$ cat src/rtl/alu_seq_accum.sv
`default_nettype none
// ============================================================================
// Module   : alu_seq_accum
// Function : valid/ready sequential ALU with a 2*WIDTH result accumulator;
//            single-cycle logic/arith ops, iterative signed MULT and DIV.
//            Optional macro ALU_SAT_EN: saturating ADD/SUB.
// Revision : 1.0
// ============================================================================
module alu_seq_accum #(
    parameter int WIDTH = 16
) (
    input  logic               CLK,
    input  logic               RST,
    input  logic               in_valid,
    output logic               in_ready,
    input  logic [4:0]         cmd,
    input  logic [WIDTH-1:0]   a,
    input  logic [WIDTH-1:0]   b,
    input  logic               use_acc,
    output logic               out_valid,
    input  logic               out_ready,
    output logic [2*WIDTH-1:0] result,
    output logic [2*WIDTH-1:0] acc,
    output logic               overflow,
    output logic               div_by_zero,
    output logic               illegal
);

    localparam int C_RW = 2 * WIDTH;
    localparam int C_CW = $clog2(WIDTH);

    localparam logic [4:0] C_OP_ADD  = 5'd1;
    localparam logic [4:0] C_OP_SUB  = 5'd2;
    localparam logic [4:0] C_OP_MULT = 5'd3;
    localparam logic [4:0] C_OP_DIV  = 5'd4;
    localparam logic [4:0] C_OP_SR   = 5'd5;
    localparam logic [4:0] C_OP_SL   = 5'd6;
    localparam logic [4:0] C_OP_AND  = 5'd7;
    localparam logic [4:0] C_OP_OR   = 5'd8;
    localparam logic [4:0] C_OP_XOR  = 5'd9;
    localparam logic [4:0] C_OP_NOT  = 5'd10;
    localparam logic [4:0] C_OP_NAND = 5'd11;
    localparam logic [4:0] C_OP_NOR  = 5'd12;
    localparam logic [4:0] C_OP_NXOR = 5'd13;

    localparam logic [WIDTH-1:0] C_SHIFT_LIM = WIDTH'(C_RW);
    localparam logic [C_CW-1:0]  C_LAST_ITER = C_CW'(WIDTH - 1);
    localparam logic [C_RW-1:0]  C_SAT_POS   = {{(WIDTH+1){1'b0}}, {(WIDTH-1){1'b1}}};
    localparam logic [C_RW-1:0]  C_SAT_NEG   = {{(WIDTH+1){1'b1}}, {(WIDTH-1){1'b0}}};

    typedef enum logic [1:0] {
        S_IDLE = 2'd0,
        S_BUSY = 2'd1,
        S_DONE = 2'd2
    } state_t;

    state_t            state_q, state_d;
    logic              in_ready_q, in_ready_d;
    logic              out_valid_q, out_valid_d;
    logic [C_RW-1:0]   result_q, result_d;
    logic [C_RW-1:0]   acc_q, acc_d;
    logic              overflow_q, overflow_d;
    logic              dbz_q, dbz_d;
    logic              illegal_q, illegal_d;
    logic              is_div_q, is_div_d;
    logic              neg_q, neg_d;
    logic [WIDTH-1:0]  mag_b_q, mag_b_d;
    logic [C_RW-1:0]   work_q, work_d;
    logic [C_CW-1:0]   cnt_q, cnt_d;

    logic [WIDTH-1:0]  w_b_eff;
    logic [WIDTH-1:0]  w_mag_a;
    logic [WIDTH-1:0]  w_mag_b;
    logic [WIDTH:0]    w_arith;
    logic [C_RW-1:0]   w_a_ext;
    logic              w_shift_big;
    logic [C_RW-1:0]   w_alu_res;
    logic              w_alu_ovf;
    logic              w_alu_ill;
    logic [WIDTH:0]    w_mul_sum;
    logic [C_RW-1:0]   w_mul_next;
    logic [WIDTH:0]    w_div_rem;
    logic [WIDTH:0]    w_div_trial;
    logic [C_RW-1:0]   w_div_next;
    logic [C_RW-1:0]   w_step;
    logic [C_RW-1:0]   w_quot;
    logic [C_RW-1:0]   w_final;

    assign w_b_eff     = use_acc ? acc_q[WIDTH-1:0] : b;
    assign w_mag_a     = a[WIDTH-1] ? -a : a;
    assign w_mag_b     = w_b_eff[WIDTH-1] ? -w_b_eff : w_b_eff;
    assign w_arith     = (cmd == C_OP_SUB) ? ({a[WIDTH-1], a} - {w_b_eff[WIDTH-1], w_b_eff})
                                           : ({a[WIDTH-1], a} + {w_b_eff[WIDTH-1], w_b_eff});
    assign w_a_ext     = {{WIDTH{1'b0}}, a};
    assign w_shift_big = (w_b_eff >= C_SHIFT_LIM);

    always_comb begin
        w_alu_res = '0;
        w_alu_ovf = 1'b0;
        w_alu_ill = 1'b0;
        case (cmd)
            C_OP_ADD, C_OP_SUB: begin
                w_alu_ovf = w_arith[WIDTH] ^ w_arith[WIDTH-1];
                w_alu_res = {{(WIDTH-1){w_arith[WIDTH]}}, w_arith};
`ifdef ALU_SAT_EN
                if (w_alu_ovf) begin
                    w_alu_res = w_arith[WIDTH] ? C_SAT_NEG : C_SAT_POS;
                end
`endif
            end
            C_OP_MULT, C_OP_DIV: begin
                w_alu_res = '0;
            end
            C_OP_SR:   w_alu_res = w_shift_big ? '0 : (w_a_ext >> w_b_eff);
            C_OP_SL:   w_alu_res = w_shift_big ? '0 : (w_a_ext << w_b_eff);
            C_OP_AND:  w_alu_res = {{WIDTH{1'b0}}, a & w_b_eff};
            C_OP_OR:   w_alu_res = {{WIDTH{1'b0}}, a | w_b_eff};
            C_OP_XOR:  w_alu_res = {{WIDTH{1'b0}}, a ^ w_b_eff};
            C_OP_NOT:  w_alu_res = {{WIDTH{1'b0}}, ~a};
            C_OP_NAND: w_alu_res = {{WIDTH{1'b0}}, ~(a & w_b_eff)};
            C_OP_NOR:  w_alu_res = {{WIDTH{1'b0}}, ~(a | w_b_eff)};
            C_OP_NXOR: w_alu_res = {{WIDTH{1'b0}}, ~(a ^ w_b_eff)};
            default:   w_alu_ill = 1'b1;
        endcase
    end

    // Unsigned magnitude engines; sign is restored from neg_q on the last step.
    // MULT: work = {partial product, remaining multiplier}, shift-add.
    assign w_mul_sum  = {1'b0, work_q[C_RW-1:WIDTH]} + {1'b0, mag_b_q};
    assign w_mul_next = work_q[0] ? {w_mul_sum, work_q[WIDTH-1:1]}
                                  : {1'b0, work_q[C_RW-1:1]};

    // DIV: work = {remainder, dividend/quotient}, restoring division.
    assign w_div_rem   = {work_q[C_RW-1:WIDTH], work_q[WIDTH-1]};
    assign w_div_trial = w_div_rem - {1'b0, mag_b_q};
    assign w_div_next  = w_div_trial[WIDTH]
                       ? {w_div_rem[WIDTH-1:0], work_q[WIDTH-2:0], 1'b0}
                       : {w_div_trial[WIDTH-1:0], work_q[WIDTH-2:0], 1'b1};

    assign w_step  = is_div_q ? w_div_next : w_mul_next;
    assign w_quot  = {{WIDTH{1'b0}}, w_step[WIDTH-1:0]};
    assign w_final = is_div_q ? (neg_q ? -w_quot : w_quot)
                              : (neg_q ? -w_step : w_step);

    always_comb begin
        state_d    = state_q;
        result_d   = result_q;
        acc_d      = acc_q;
        overflow_d = overflow_q;
        dbz_d      = dbz_q;
        illegal_d  = illegal_q;
        is_div_d   = is_div_q;
        neg_d      = neg_q;
        mag_b_d    = mag_b_q;
        work_d     = work_q;
        cnt_d      = cnt_q;
        case (state_q)
            S_IDLE: begin
                if (in_valid) begin
                    overflow_d = 1'b0;
                    dbz_d      = 1'b0;
                    illegal_d  = 1'b0;
                    if ((cmd == C_OP_MULT) || ((cmd == C_OP_DIV) && (w_b_eff != '0))) begin
                        state_d  = S_BUSY;
                        is_div_d = (cmd == C_OP_DIV);
                        neg_d    = a[WIDTH-1] ^ w_b_eff[WIDTH-1];
                        mag_b_d  = w_mag_b;
                        work_d   = {{WIDTH{1'b0}}, w_mag_a};
                        cnt_d    = '0;
                    end else begin
                        state_d = S_DONE;
                        if (cmd == C_OP_DIV) begin
                            result_d = '0;
                            acc_d    = '0;
                            dbz_d    = 1'b1;
                        end else if (w_alu_ill) begin
                            result_d  = '0;
                            illegal_d = 1'b1;
                        end else begin
                            result_d   = w_alu_res;
                            acc_d      = w_alu_res;
                            overflow_d = w_alu_ovf;
                        end
                    end
                end
            end
            S_BUSY: begin
                work_d = w_step;
                cnt_d  = cnt_q + 1'b1;
                if (cnt_q == C_LAST_ITER) begin
                    state_d  = S_DONE;
                    result_d = w_final;
                    acc_d    = w_final;
                end
            end
            S_DONE: begin
                if (out_ready) begin
                    state_d = S_IDLE;
                end
            end
            default: state_d = S_IDLE;
        endcase
        in_ready_d  = (state_d == S_IDLE);
        out_valid_d = (state_d == S_DONE);
    end

    always_ff @(posedge CLK or negedge RST) begin
        if (!RST) begin
            state_q     <= S_IDLE;
            in_ready_q  <= 1'b1;
            out_valid_q <= 1'b0;
            result_q    <= '0;
            acc_q       <= '0;
            overflow_q  <= 1'b0;
            dbz_q       <= 1'b0;
            illegal_q   <= 1'b0;
            is_div_q    <= 1'b0;
            neg_q       <= 1'b0;
            mag_b_q     <= '0;
            work_q      <= '0;
            cnt_q       <= '0;
        end else begin
            state_q     <= state_d;
            in_ready_q  <= in_ready_d;
            out_valid_q <= out_valid_d;
            result_q    <= result_d;
            acc_q       <= acc_d;
            overflow_q  <= overflow_d;
            dbz_q       <= dbz_d;
            illegal_q   <= illegal_d;
            is_div_q    <= is_div_d;
            neg_q       <= neg_d;
            mag_b_q     <= mag_b_d;
            work_q      <= work_d;
            cnt_q       <= cnt_d;
        end
    end

    assign in_ready    = in_ready_q;
    assign out_valid   = out_valid_q;
    assign result      = result_q;
    assign acc         = acc_q;
    assign overflow    = overflow_q;
    assign div_by_zero = dbz_q;
    assign illegal     = illegal_q;

endmodule
`default_nettype wire

$ cat config.mk
export PLATFORM = ihp-sg13g2
export DESIGN_NAME = alu_seq_accum
export DESIGN_NICKNAME = d
export VERILOG_FILES = /design/src/rtl/alu_seq_accum.sv
export SDC_FILE = /design/constraint.sdc
export NUM_CORES = 1
export LEC_CHECK = 0
export ABC_CLOCK_PERIOD_IN_PS = 6800
export BUFFER_PORTS_ARGS = -buffer_cell sg13g2_buf_4
export CAP_MARGIN = 20
export CORE_ASPECT_RATIO = 1.75
export CORE_UTILIZATION = 40
export DETAILED_ROUTE_END_ITERATION = 16
export PLACE_DENSITY_LB_ADDON = 0.12
export REMOVE_ABC_BUFFERS = 1
export SLEW_MARGIN = 15
export SYNTH_ARGS = -nofsm -noshare
export SYNTH_HDL_FRONTEND = slang
export SYNTH_SLANG_ARGS = --single-unit
$ cat constraint.sdc
create_clock -name CLK -period 6.8 [get_ports CLK]
set_clock_uncertainty 0.1 [all_clocks]
set_input_delay 0.34 -clock CLK [delete_from_list [all_inputs] [get_ports CLK]]
set_output_delay 0.34 -clock CLK [all_outputs]
set_load 0.1 [all_outputs]
=== Word level (Yosys, flattened, before mapping) ===
Cells that the tools add are included.

* Mux-type cells: 44
* Shift-type cells: 2
* Reductions and logical operators: 13
* Eq/ne operators: 22
* $lt $le $gt $ge: 1
* Add/sub/neg operators: 9
* Bitwise logic cells: 9

{| class="wikitable"
|+ Operator list
! cell !! number
|-
| $mux W32 || 19
|-
| $pmux W32 S10 || 1
|-
| $pmux W32 S2 || 3
|-
| $not A16 Y16 || 4
|-
| $mux W16 || 3
|-
| $add A16 B16 Y17 || 2
|-
| $neg A16 Y16 || 2
|-
| $neg A16 Y32 || 1
|-
| $neg A32 Y32 || 1
|-
| $shl A16 B16 Y32 || 1
|-
| $shr A16 B16 Y32 || 1
|-
| $eq A5 B4 Y1 const B || 6
|-
| $eq A5 B3 Y1 const B || 4
|-
| $mux W17 || 1
|-
| $sub A16 B16 Y17 || 1
|-
| $sub A17 B16 Y17 || 1
|-
| $and A16 B16 Y16 || 1
|-
| $ge A16 B6 Y1 const B || 1
|-
| $or A16 B16 Y16 || 1
|-
| $reduce_bool A16 Y1 || 1
|-
| $xor A16 B16 Y16 || 1
|-
| $reduce_or A13 Y1 || 1
|-
| $eq A5 B2 Y1 const B || 2
|-
| $mux W1 || 9
|-
| 21 further kinds || 32
|}

* Output and inout bits: 69
* Word-level logic and storage cells: 113
* Bits in registers: 125
* Input bits: 42

=== Logic depth before layout (Yosys ltp) ===
Gate-level depths: netlist of run 1.

* Word-level depth: 9
* Depth in mapped cells: 22
* Depth with buffers taken out: 14

=== Worst setup path before layout of run 1 ===
Ideal clock, no wire load.

* Path kind: register -> register
* From: register work_q[15]
* To: register acc_q[31] (netlist: acc[31])
* Data arrival time: 2.639 ns
* Required time: 6.581 ns
* Buffers on the path: 7
* Cell stages (with the launch flop): 22
* Clock period less this slack: 2.857 ns
* Setup time: 0.119 ns
* Path slack: 3.943 ns
* Cells stage by stage: dfrbpq_1 > buf_16 > nand2b_2 > buf_8 > a22oi_1 > and4_1 > buf_8 > a221oi_1 > buf_4 > nor3_2 > a22oi_1 > buf_8 > buf_16 > nor4_1 > mux2_1 > nor4_1 > and4_1 > buf_8 > and4_1 > a21oi_1 > or4_1 > a21o_1

* Word-level cells in the longest chain between the ends: 8
* Elaborated cells between the ends (all ways): 11
* Classes of those cells: add/sub: 3; mux: 8

{| class="wikitable"
|+ RTL lines
! element !! RTL line !! source
|-
| start, declared || 68 || <nowiki>logic [C_RW-1:0] work_q, work_d;</nowiki>
|-
| start signal, assigned || 234 || <nowiki>work_q <= work_d;</nowiki>
|-
| $sub A17 B16 Y17 || 135 || <nowiki>assign w_div_trial = w_div_rem - {1'b0, mag_b_q};</nowiki>
|-
| $mux W32 || 137 || <nowiki>? {w_div_rem[WIDTH-1:0], work_q[WIDTH-2:0], 1'b0}</nowiki>
|-
| $mux W32 * || 140 || <nowiki>assign w_step = is_div_q ? w_div_next : w_mul_next;</nowiki>
|-
| $neg A32 Y32 or $neg A16 Y32 (tied branches) || 143, 142 ||
|-
| $mux W32 (on tied branches) || 143, 142 ||
|-
| $mux W32 * || 142 || <nowiki>assign w_final = is_div_q ? (neg_q ? -w_quot : w_quot)</nowiki>
|-
| $mux W32 * || 190 || <nowiki>if (cnt_q == C_LAST_ITER) begin</nowiki>
|-
| $pmux W32 S2 * || 157 || <nowiki>case (state_q)</nowiki>
|-
| end signal, assigned || 213 || <nowiki>acc_q <= '0;</nowiki>
|-
| end signal, assigned || 227 || <nowiki>acc_q <= acc_d;</nowiki>
|-
| end, declared || 61 || <nowiki>logic [C_RW-1:0] acc_q, acc_d;</nowiki>
|}

Every way passes the cells marked *; elsewhere a longest branch is shown, timed or not. The select of a mux whose other input is x is not followed.
A chain may end at the register's enable or synchronous reset.

=== Worst setup path after layout of run 1 ===
* From: register work_q[19]
* To: register acc_q[28] (netlist: acc[28])

* Word-level cells in the longest chain between the ends: 8
* Elaborated cells between the ends (all ways): 12
* Classes of those cells: add/sub: 4; mux: 8

{| class="wikitable"
|+ RTL lines
! element !! RTL line
|-
| $sub A17 B16 Y17 or $add A16 B16 Y17 (tied branches) || 135, 129
|-
| $mux W32 (on tied branches) || 137, 130
|-
| $mux W32 * || 140
|-
| $neg A32 Y32 or $neg A16 Y32 (tied branches) || 143, 142
|-
| $mux W32 (on tied branches) || 143, 142
|-
| $mux W32 * || 142
|-
| $mux W32 * || 190
|-
| $pmux W32 S2 * || 157
|}

Marked as above.

==> summary.md, run 1 <==
| Metric | Value |
|---|---|
| First-pass GRT wire length | `127.0 mm` |
| CTS root buf | `buf_16` |
| Vias in the first global route | `15710` |
| Maximum clock insertion buffer count | `3` |
| Post-synth cell types | `37` |
| Startpoint Class | `flop` |
| Num ports | `111` |
| Hold buffer count at cts | `0` |
| Initial Utilization | `0.4034` |
| Hold Path End | `out_valid` |
| Synth Register Bits | `124` |
| Fin Setup TNS | `0 ns` |
| Post-route setup slack | `3.014 ns` |
| Area growth from synthesis to layout | `10.11%` |
| Worst Path Required | `6.88 ns` |
| # setup viols final | `0` |
| Actual slew at the worst max-slew pin | `0.8961 ns` |
| Via-to-Cell Ratio | `7.492` |
| Cells after Synth | `2206` |
| Hold_sp | `out_ready` |
| Routed WL per cell | `38.83 µm` |
| Pwr dens | `205.8 mW/mm²` |
| Synth top area share | `0.2271` |
| Capturing element type of the critical path | `flop` |
| Die area | `0.08690 mm²` |
| Antenna viol nets, final | `0` |
| Sinks on the clock net | `124` |
| Post-CTS setup buffer count | `0` |
| Post-synthesis sequential area ratio | `0.2271` |
| Cts repair resizes | `0` |
| Part of the cycle the worst path needs | `0.5567` |
| FF-to-FF End | `acc[28]` |
| Die height | `377.1 µm` |
| F_max | `264.2 MHz` |
| CP max FO | `8` |
| Slew Limit Fails | `0` |
| Max-fanout violation count | `1` |
| H-tree depth | `5` |
| RSZ-0062 raised after global routing | `false` |
| Fraction of layout cells with a size suffix above 1 | `0.08038` |
| Slew headroom | `0.6426` |
| DP HPWL | `74.62 mm` |
| Worst hold path type | `input port to flop` |
| IO buf count | `110` |
| Nets | `2329` |
| Die boundary width | `230.5 µm` |
| Max rail drop VDD | `13.10 mV` |
| Crit path from | `work_q[19]` |
| Place WS | `2.836 ns` |
| Register-to-register setup slack | `3.01 ns` |
| DRT Pass-1 Iters | `5` |
| Worst r2r path cells | `17` |
| WL final | `88.87 mm` |
| Clock transition at the registers of the reported paths | `0.02 ns` |
| Core Area | `0.06630 mm²` |
| Status | `finished with violations` |
| Crit Path Class | `flop to flop` |
| Largest net degree at the start of global routing | `17` |
| FF/Latch Area | `0.006075 mm²` |
| DR vias | `17150` |
| Synth Warn # | `1` |
| Total grt overflow | `0` |
| Synth area leaders | `dfrbpq_1 (23%), o21ai_1 (7.4%), nand2_1 (7.2%)` |
| Floorplan row count | `90` |
| Detailed router's first-iteration violation count | `1708` |
| Well-tap cell count | `0` |
| Multi-input logic area | `0.01765 mm²` |
| Area leader, netlist | `dfrbpq_1` |
| Fill count | `4287` |
| Syn Area/Cell | `12.12 µm²` |
| # DRC | `0` |
| Clock insertion delay at the later pin of the skew report | `0.30 ns` |
| Non-Filler Instances | `2289` |
| RR Startpoint | `work_q[19]` |
| Failing checks | `fanout limit` |
| Initial antenna violation count | `0` |
| Leak pwr | `2436 nW` |
| Inserted Diodes | `0` |
| CTS tree | `done` |
| Post-route minimum period | `3.786 ns` |
| Max Cap Viol | `0` |
| Critical Path AT | `3.86 ns` |
| Fin. Hold Viols | `0` |
| GRT Total Usage | `0.1324` |
| Dpl cells | `2236` |
| Synthesized cell area | `0.02675 mm²` |
| Routability congestion estimate from global placement | `0.5952` |
| Num CTS Buffers | `49` |
| Hold path cells | `3` |
cells by family (layout without fill, tap and decap cells):
| group | count (synthesis) | count (layout) | share of synthesized area |
|---|---|---|---|
| AND/OR/NAND/NOR | 939 | 939 | 0.3068 |
| AO/OA/AOI/OAI | 582 | 582 | 0.2236 |
| buffers and inverters | 354 | 437 | 0.1130 |
| flip-flops | 124 | 124 | 0.2271 |
| XOR/XNOR | 120 | 120 | 0.06513 |
| multiplexers | 87 | 87 | 0.06425 |
report_power, final:
group	switching (mW)	total (mW)	internal, mW
clock network	0.367	1.41	1.04
registers	0.207	1.52	1.31
logic	2.05	3.13	1.08
total	2.62	6.06	3.44
layer usage:
metal	GRT usage	up-vias	routed length, µm
Metal1	-	7853	-
Metal2	0.3725	8163	45910
Metal3	0.1526	1113	29630
Metal5	0	-	112
Metal4	0.03382	20	13220
synthesized netlist by cell type (all sizes together):
library cell / n
buf: 295
nand2: 266
o21ai: 217
nor2: 207
a21oi: 181
dfrbpq: 124
nor3: 102
xnor2: 95
a21o: 91
mux2: 80
nand3: 79
inv: 59
a221oi: 50
nor2b: 49
a22oi: 43
and2: 40
nand2b: 38
nand4: 32
or2: 32
nor4: 25
xor2: 25
and3: 17
nand3b: 16
or4: 16
and4: 11
or3: 9
mux4: 7
cell usage in the layout (no fill, tap or decap), types with 50 or more instances in the layout:
cell	n
a21o_1	91
a21oi_1	177
a221oi_1	50
buf_1	215
buf_4	110
dfrbpq_1	124
inv_1	60
mux2_1	80
nand2_1	264
nand3_1	79
nor2_1	207
nor3_1	96
o21ai_1	217
xnor2_1	95
worst max-delay path: stages, from the launching register on:
cell and delay, ns:
dfrbpq_1 0.23, buf_1 0.19, nor2b_1 0.08, a21oi_1 0.12, nand2_1 0.09, a221oi_1 0.43
nor3_2 0.15, a22oi_1 0.34, buf_1 0.23, buf_1 0.17, or4_1 0.14, nand4_1 0.12
nor4_1 0.24, and4_1 0.33, nand4_1 0.22, mux2_1 0.20, a221oi_1 0.19, a21o_1 0.11
metrics by stage:
stage            util  hold slack, ns  area, µm²  power [mW]
2_1_floorplan       -          0.1697      24050       3.571
3_3_place_gp   0.4104          0.1754      27210       4.600
3_5_place_dp   0.4104          0.1805      27210       4.616
4_1_cts        0.4442          0.1071      29450       6.041
5_1_grt        0.4442          0.1007      29450       6.386
6_report       0.4442          0.1739      29450       6.061
worst max path at each step:
stage / end / slack, ns
6_report: acc[28] / 3.01
5_1_grt: result[28] / 2.76
4_1_cts: result[28] / 3.05
3_5_place_dp: result[30] / 2.84
3_3_place_gp: acc[30] / 2.92
2_1_floorplan: acc[31] / 3.34
cell type report:
cell class / count / share of cell area
multi-input cells: 1728 / 0.5993
flip-flops and latches: 124 / 0.2063
repair buffers: 325 / 0.1072
clock buffers: 49 / 0.07547
inverters: 59 / 0.01109
clock inverters: 4 / 0.0007393
flip-flops by register name, indices dropped and copies added, names as in the netlist, 4 cells and up:
name	cells
work_q	32
acc	32
mag_b_q	16
cnt_q	4
result	32
Power figures use the tool's default switching activity.
==> inputs of run 2 (changes only) <==
- ABC_CLOCK_PERIOD_IN_PS: 6800 -> 3600
- clock period: 6.8 -> 3.6 ns (I/O delays scaled with it)
==> summary.md, run 2 (same netlist as run 1, synthesis figures left out) <==
| Metric | Value |
|---|---|
| DR vias | `17370 (+1.3%)` |
| Sw frac | `0.4302 (-0.002568)` |
| RR Startpoint | `mag_b_q[1]` |
| Cell Int Power | `6.523 mW (+90%)` |
| F_max | `296.5 MHz (+12%)` |
| Fin Setup TNS | `0 ns (unchanged)` |
| Cts repair resizes | `0 (unchanged)` |
| Routed WL per cell | `38.29 µm (-1.4%)` |
| Status | `finished with violations` |
| Via-to-Cell Ratio | `7.480 (-0.16%)` |
| Core Area | `0.06630 mm² (unchanged)` |
| Max-fanout violation count | `1 (unchanged)` |
| Worst Path Required | `3.68 ns (-3.20 ns)` |
| Part of the cycle the worst path needs | `0.9368 (+0.3801)` |
| Die height | `377.1 µm (unchanged)` |
| Die area | `0.08690 mm² (unchanged)` |
| Routability congestion estimate from global placement | `0.5799 (-2.6%)` |
| Max rail drop VDD | `8.839 mV (-33%)` |
| Clock group share of total power | `0.233 (about the same)` |
| IO buf count | `110 (unchanged)` |
| Crit Path Class | `flop to flop` |
| # DRC | `0 (unchanged)` |
| Detailed router's first-iteration violation count | `1823 (+6.7%)` |
| Area growth from synthesis to layout | `11.27%` |
| FF-to-FF End | `acc[28]` |
| Critical Path AT | `3.45 ns (-0.41 ns)` |
| RSZ-0062 raised after global routing | `false` |
| CP max FO | `7 (-1)` |
| Floorplan row count | `90 (unchanged)` |
| Seq pwr share | `0.251 (about the same)` |
| Switch Pwr | `4.927 mW (+88%)` |
| Slew headroom | `0.7208 (+0.07821)` |
| Clock insertion delay at the later pin of the skew report | `0.30 ns (about the same)` |
| Vias in the first global route | `15660 (-0.33%)` |
| Initial Utilization | `0.4034 (unchanged)` |
| CTS tree | `done` |
| Max Cap Viol | `0 (unchanged)` |
| Total grt overflow | `0 (unchanged)` |
| Fraction of layout cells with a size suffix above 1 | `0.08398 (+0.003595)` |
| Failing checks | `fanout limit` |
| CP Capture Point | `acc[28]` |
| Sinks on the clock net | `124 (unchanged)` |
| WL final | `88.91 mm (about the same)` |
| Nets | `2362 (+1.4%)` |
| Die boundary width | `230.5 µm (unchanged)` |
| Post-CTS setup buffer count | `0 (unchanged)` |
| Non-Filler Instances | `2322 (+1.4%)` |
| Num ports | `111 (unchanged)` |
| Maximum clock insertion buffer count | `3 (unchanged)` |
| Worst hold path type | `input port to flop` |
| Pwr Total | `11.45 mW (+89%)` |
| H-tree depth | `5 (unchanged)` |
| Worst r2r path cells | `17 (unchanged)` |
| DP HPWL | `74.70 mm (+0.11%)` |
| Register-to-register setup slack | `0.23 ns (-2.79 ns)` |
| Crit path from | `mag_b_q[1]` |
| Capturing element type of the critical path | `flop` |
| Startpoint Class | `flop` |
| Fin. Hold Viols | `0 (unchanged)` |
| Initial antenna violation count | `0 (unchanged)` |
| GRT Total Usage | `0.1320 (-0.0003620)` |
| Hold buffer count at cts | `1 (+1)` |
| Clock transition at the registers of the reported paths | `0.02 ns (about the same)` |
| Slew Limit Fails | `0 (unchanged)` |
| Gate power share | `0.516 (about the same)` |
| Num CTS Buffers | `49 (unchanged)` |
| CTS root buf | `buf_16` |
| Pwr dens | `384.8 mW/mm² (+87%)` |
| Inserted Diodes | `0 (unchanged)` |
| First-pass GRT wire length | `126.8 mm (-0.16%)` |
| Largest net degree at the start of global routing | `17 (unchanged)` |
| Antenna viol nets, final | `0 (unchanged)` |
| # setup viols final | `0 (unchanged)` |
| Most common cell after layout, fill and taps aside | `nand2_1` |
| DRT Pass-1 Iters | `5 (unchanged)` |
| Dpl cells | `2267 (+1.4%)` |
| Well-tap cell count | `0 (unchanged)` |
| Actual slew at the worst max-slew pin | `0.7000 ns (-0.1961 ns)` |
| Post-route minimum period | `3.372 ns (-0.4132 ns)` |
| Leak pwr | `2420 nW (-0.63%)` |
| Most frequent cells in the layout | `nand2_1 (264), buf_1 (235), o21ai_1 (217)` |
run 2: worst min path at each step:
stage	startpoint	endpoint	slack [ns]	cells after the start
after floorplan	cnt_q[1]	cnt_q[1]	0.17	1
after global placement	result[15]	result[15]	0.17	2
after detailed placement	result[15]	result[15]	0.18	2
after CTS	RST	result[0]	0.02	1
after global routing	cmd[4]	illegal	0.12	3
final	a[15]	work_q[4]	0.16	5
run 2: power groups by stage:
stage | registers (mW) | logic [mW] | clock network, mW
after CTS | 2.88 | 5.86 | 2.68
after global routing | 2.93 | 6.39 | 2.75
after floorplan | 3.46 | 3.28 | 0
final | 2.88 | 5.91 | 2.67
after detailed placement | 2.89 | 5.83 | 0
after global placement | 2.88 | 5.81 | 0
run 2: metrics by stage:
stage,utilization,area [µm²],worst slack [ns],hold slack [ns]
2_1_floorplan,-,24050,0.1399,0.1697
3_3_place_gp,0.4145,27480,0.2587,0.1732
3_5_place_dp,0.4145,27480,0.1606,0.1793
4_1_cts,0.4486,29740,0.2877,0.02330
5_1_grt,0.4489,29760,0.01525,0.1223
6_report,0.4489,29760,0.2275,0.1605
run 2: worst max-delay path: stages, from the launching register on:
cell and delay [ns]:
dfrbpq_1 0.23, buf_1 0.16, nor2b_1 0.07, a22oi_1 0.09, and4_1 0.21, a221oi_1 0.13, buf_1 0.15, nor3_2 0.13
a22oi_1 0.12, buf_1 0.17, nor3_1 0.19, mux2_1 0.22, nor4_2 0.31, and4_1 0.31, nand4_1 0.19, mux2_1 0.17
a221oi_1 0.20, a21o_1 0.12
run 2: per-layer routing:
metal	wire length, µm	track usage	vias to the layer above
Metal1	-	-	7932
Metal2	45960	0.3827	8205
Metal3	29490	0.1485	1194
Metal4	13310	0.02717	38
Metal5	141	0	-
run 2: final cells by class:
class,instances,area [µm²]
fill,4262,36540
sequential,124,6075
clock buffer,49,2223
inverter,59,326.6
timing repair buffer,358,3466
clock inverter,4,21.77
multi-input combinational,1728,17650
==> inputs of run 3 (changes only) <==
--- a/config.mk
+++ b/config.mk
@@ -13,2 +13,3 @@
 export DETAILED_ROUTE_END_ITERATION = 16
+export MAX_ROUTING_LAYER = Metal4
 export PLACE_DENSITY_LB_ADDON = 0.12
--- a/constraint.sdc
+++ b/constraint.sdc
@@ -4,2 +4,2 @@
 set_output_delay 0.18 -clock CLK [all_outputs]
-set_load 0.1 [all_outputs]
+set_load 0.05 [all_outputs]
==> summary.md, run 3 (same netlist as run 1, synthesis figures left out) <==
| Metric | Value |
|---|---|
| # DRC | `0 (unchanged)` |
| Gate power share | `0.502 (-0.014)` |
| Part of the cycle the worst path needs | `0.9336 (-0.003172)` |
| Routed WL per cell | `38.31 µm (about the same)` |
| Post-route minimum period | `3.361 ns (-0.01142 ns)` |
| Leak pwr | `2420 nW (unchanged)` |
| Most frequent cells in the layout | `nand2_1 (264), buf_1 (235), o21ai_1 (217)` |
| Well-tap cell count | `0 (unchanged)` |
| First-pass GRT wire length | `127.0 mm (+0.12%)` |
| DP HPWL | `74.70 mm (unchanged)` |
| Slew headroom | `0.7059 (-0.01492)` |
| Capturing element type of the critical path | `flop` |
| Clock insertion delay at the later pin of the skew report | `0.30 ns (about the same)` |
| Area growth from synthesis to layout | `11.27% (unchanged)` |
| Fin. Hold Viols | `0 (unchanged)` |
| IO buf count | `110 (unchanged)` |
| Initial Utilization | `0.4034 (unchanged)` |
| Vias in the first global route | `15740 (+0.51%)` |
| Via-to-Cell Ratio | `7.511 (+0.41%)` |
| Pwr dens | `373.8 mW/mm² (-2.9%)` |
| RSZ-0062 raised after global routing | `false` |
| CTS root buf | `buf_16` |
| Max Cap Viol | `0 (unchanged)` |
| Max-fanout violation count | `1 (unchanged)` |
| Sw frac | `0.4139 (-0.01629)` |
| Num CTS Buffers | `49 (unchanged)` |
| Worst hold path type | `input port to flop` |
| Antenna viol nets, final | `0 (unchanged)` |
| Routed wl Metal4 | `13.45 mm (+1.0%)` |
| Metal3 WL | `29.53 mm (+0.11%)` |
| F_max | `297.5 MHz (+0.34%)` |
| Worst Path Required | `3.68 ns (about the same)` |
| Grt Metal3 use | `0.1484 (about the same)` |
| GRT Total Usage | `0.1831 (+0.05107)` |
| GRT busiest layer | `Metal2` |
| Die boundary width | `230.5 µm (unchanged)` |
| Crit Path Class | `flop to flop` |
| Die height | `377.1 µm (unchanged)` |
| Cell Chain, Critical Path | `buf_1 > nor2b_1 > a22oi_1 > and4_1 > a221oi_1 > buf_1 > nor3_2 > a22oi_1 > buf_1 > nor3_1 > mux2_1 > nor4_2 > and4_1 > nand4_1 > mux2_1 > a221oi_1 > a21o_1` |
| GR Util Metal4 | `0.02672 (-0.0004496)` |
| Slew Limit Fails | `0 (unchanged)` |
| Actual slew at the worst max-slew pin | `0.7374 ns (+0.03741 ns)` |
| WL final | `88.95 mm (about the same)` |
| Largest net degree at the start of global routing | `17 (unchanged)` |
| Most common cell on crit path | `buf_1` |
| Status | `finished with violations` |
| Fin Setup TNS | `0 ns (unchanged)` |
| Num ports | `111 (unchanged)` |
| Nets | `2362 (unchanged)` |
| DR vias | `17440 (+0.41%)` |
| Initial antenna violation count | `0 (unchanged)` |
| Place WS | `0.1606 ns (unchanged)` |
| Metal2 GRT Util | `0.3842 (+0.001449)` |
| Detailed router's first-iteration violation count | `2010 (+10%)` |
| Non-Filler Instances | `2322 (unchanged)` |
| Post-CTS setup buffer count | `0 (unchanged)` |
| CP max FO | `7 (unchanged)` |
| Sinks on the clock net | `124 (unchanged)` |
| Dpl cells | `2267 (unchanged)` |
| Maximum clock insertion buffer count | `3 (unchanged)` |
| CTS tree | `done` |
| Fraction of layout cells with a size suffix above 1 | `0.08398 (unchanged)` |
| Post-route setup slack | `0.2390 ns (+0.01142 ns)` |
| # setup viols final | `0 (unchanged)` |
| Seq pwr share | `0.259 (+0.008)` |
| H-tree depth | `5 (unchanged)` |
| Routability congestion estimate from global placement | `0.7260 (+25%)` |
| Most common cell after layout, fill and taps aside | `nand2_1` |
| Core Area | `0.06630 mm² (unchanged)` |
| Routed Metal2 length | `45.98 mm (about the same)` |
| DRT Pass-1 Iters | `5 (unchanged)` |
| Inserted Diodes | `0 (unchanged)` |
| Floorplan row count | `90 (unchanged)` |
| Total grt overflow | `0 (unchanged)` |
| Clock transition at the registers of the reported paths | `0.02 ns (about the same)` |
| Startpoint Class | `flop` |
| Failing checks | `fanout limit` |
| Switch Pwr | `4.604 mW (-6.6%)` |
| Crit path largest cell delay | `0.31 ns (about the same)` |
| Slowest CP cell | `nor4_2` |
| Max rail drop VDD | `7.212 mV (-18%)` |
| Cell Int Power | `6.516 mW (-0.10%)` |
| Clock group share of total power | `0.240 (+0.007)` |
| Critical Path AT | `3.44 ns (about the same)` |
| Die area | `0.08690 mm² (unchanged)` |
==> run 3: repair_timing <==
action | CTS | global route
hold buffers | 1 | 1
setup endpoints to repair | 0 | 0
endpoints found under the hold margin | 1 | 3
resized for setup | 0 | 0
==> run 3: layout make-up <==
class / count / area (µm²)
Fill cell: 4262 / 36540
Multi-Input combinational cell: 1728 / 17650
Sequential cell: 124 / 6075
Timing Repair Buffer: 358 / 3466
Clock buffer: 49 / 2223
Inverter: 59 / 326.6
Clock inverter: 4 / 21.77
==> run 3: path summary, 6_finish.rpt <==
check,start,endpoint,slack (ns),depth (start not counted)
hold / removal,cmd[4],illegal,0.16,3
max in group asynchronous,RST,work_q[10],2.06,5
hold reg to reg,result[25],result[25],0.19,2
setup reg to reg,mag_b_q[1],result[28],0.24,17
setup / recovery,mag_b_q[1],result[28],0.24,17
min in group asynchronous,RST,acc[12],0.41,2
==> run 3: stage by stage <==
stage / util / area, µm² / total power, mW / hold slack (ns)
detailed placement: 0.4145 / 27480 / 8.387 / 0.1793
finish: 0.4489 / 29760 / 11.12 / 0.1603
CTS: 0.4486 / 29740 / 11.09 / 0.02330
global route: 0.4489 / 29760 / 11.75 / 0.1195
global placement: 0.4145 / 27480 / 8.353 / 0.1732
floorplan: - / 24050 / 6.414 / 0.1697
==> run 3: critical path, delay by kind of cell (launching register included) <==
kind	cells	cell delay, ns
AND/OR/NAND/NOR	7	1.39
flip-flops	1	0.23
buffers and inverters	3	0.48
AO/OA/AOI/OAI	5	0.66
multiplexers	2	0.39
==> run 3: layer usage <==
metal	up-vias	part of all wire
Metal1	7923	-
Metal2	8232	0.52
Metal3	1286	0.33
Metal4	0	0.15
Metal5	-	0
==> run 3: power groups by stage <==
stage / clock network [mW] / registers, mW / logic (mW)
final: 2.66 / 2.88 / 5.58
after global routing: 2.76 / 2.93 / 6.06
after CTS: 2.68 / 2.88 / 5.53
after detailed placement: 0 / 2.89 / 5.50
after global placement: 0 / 2.88 / 5.47
after floorplan: 0 / 3.14 / 3.27
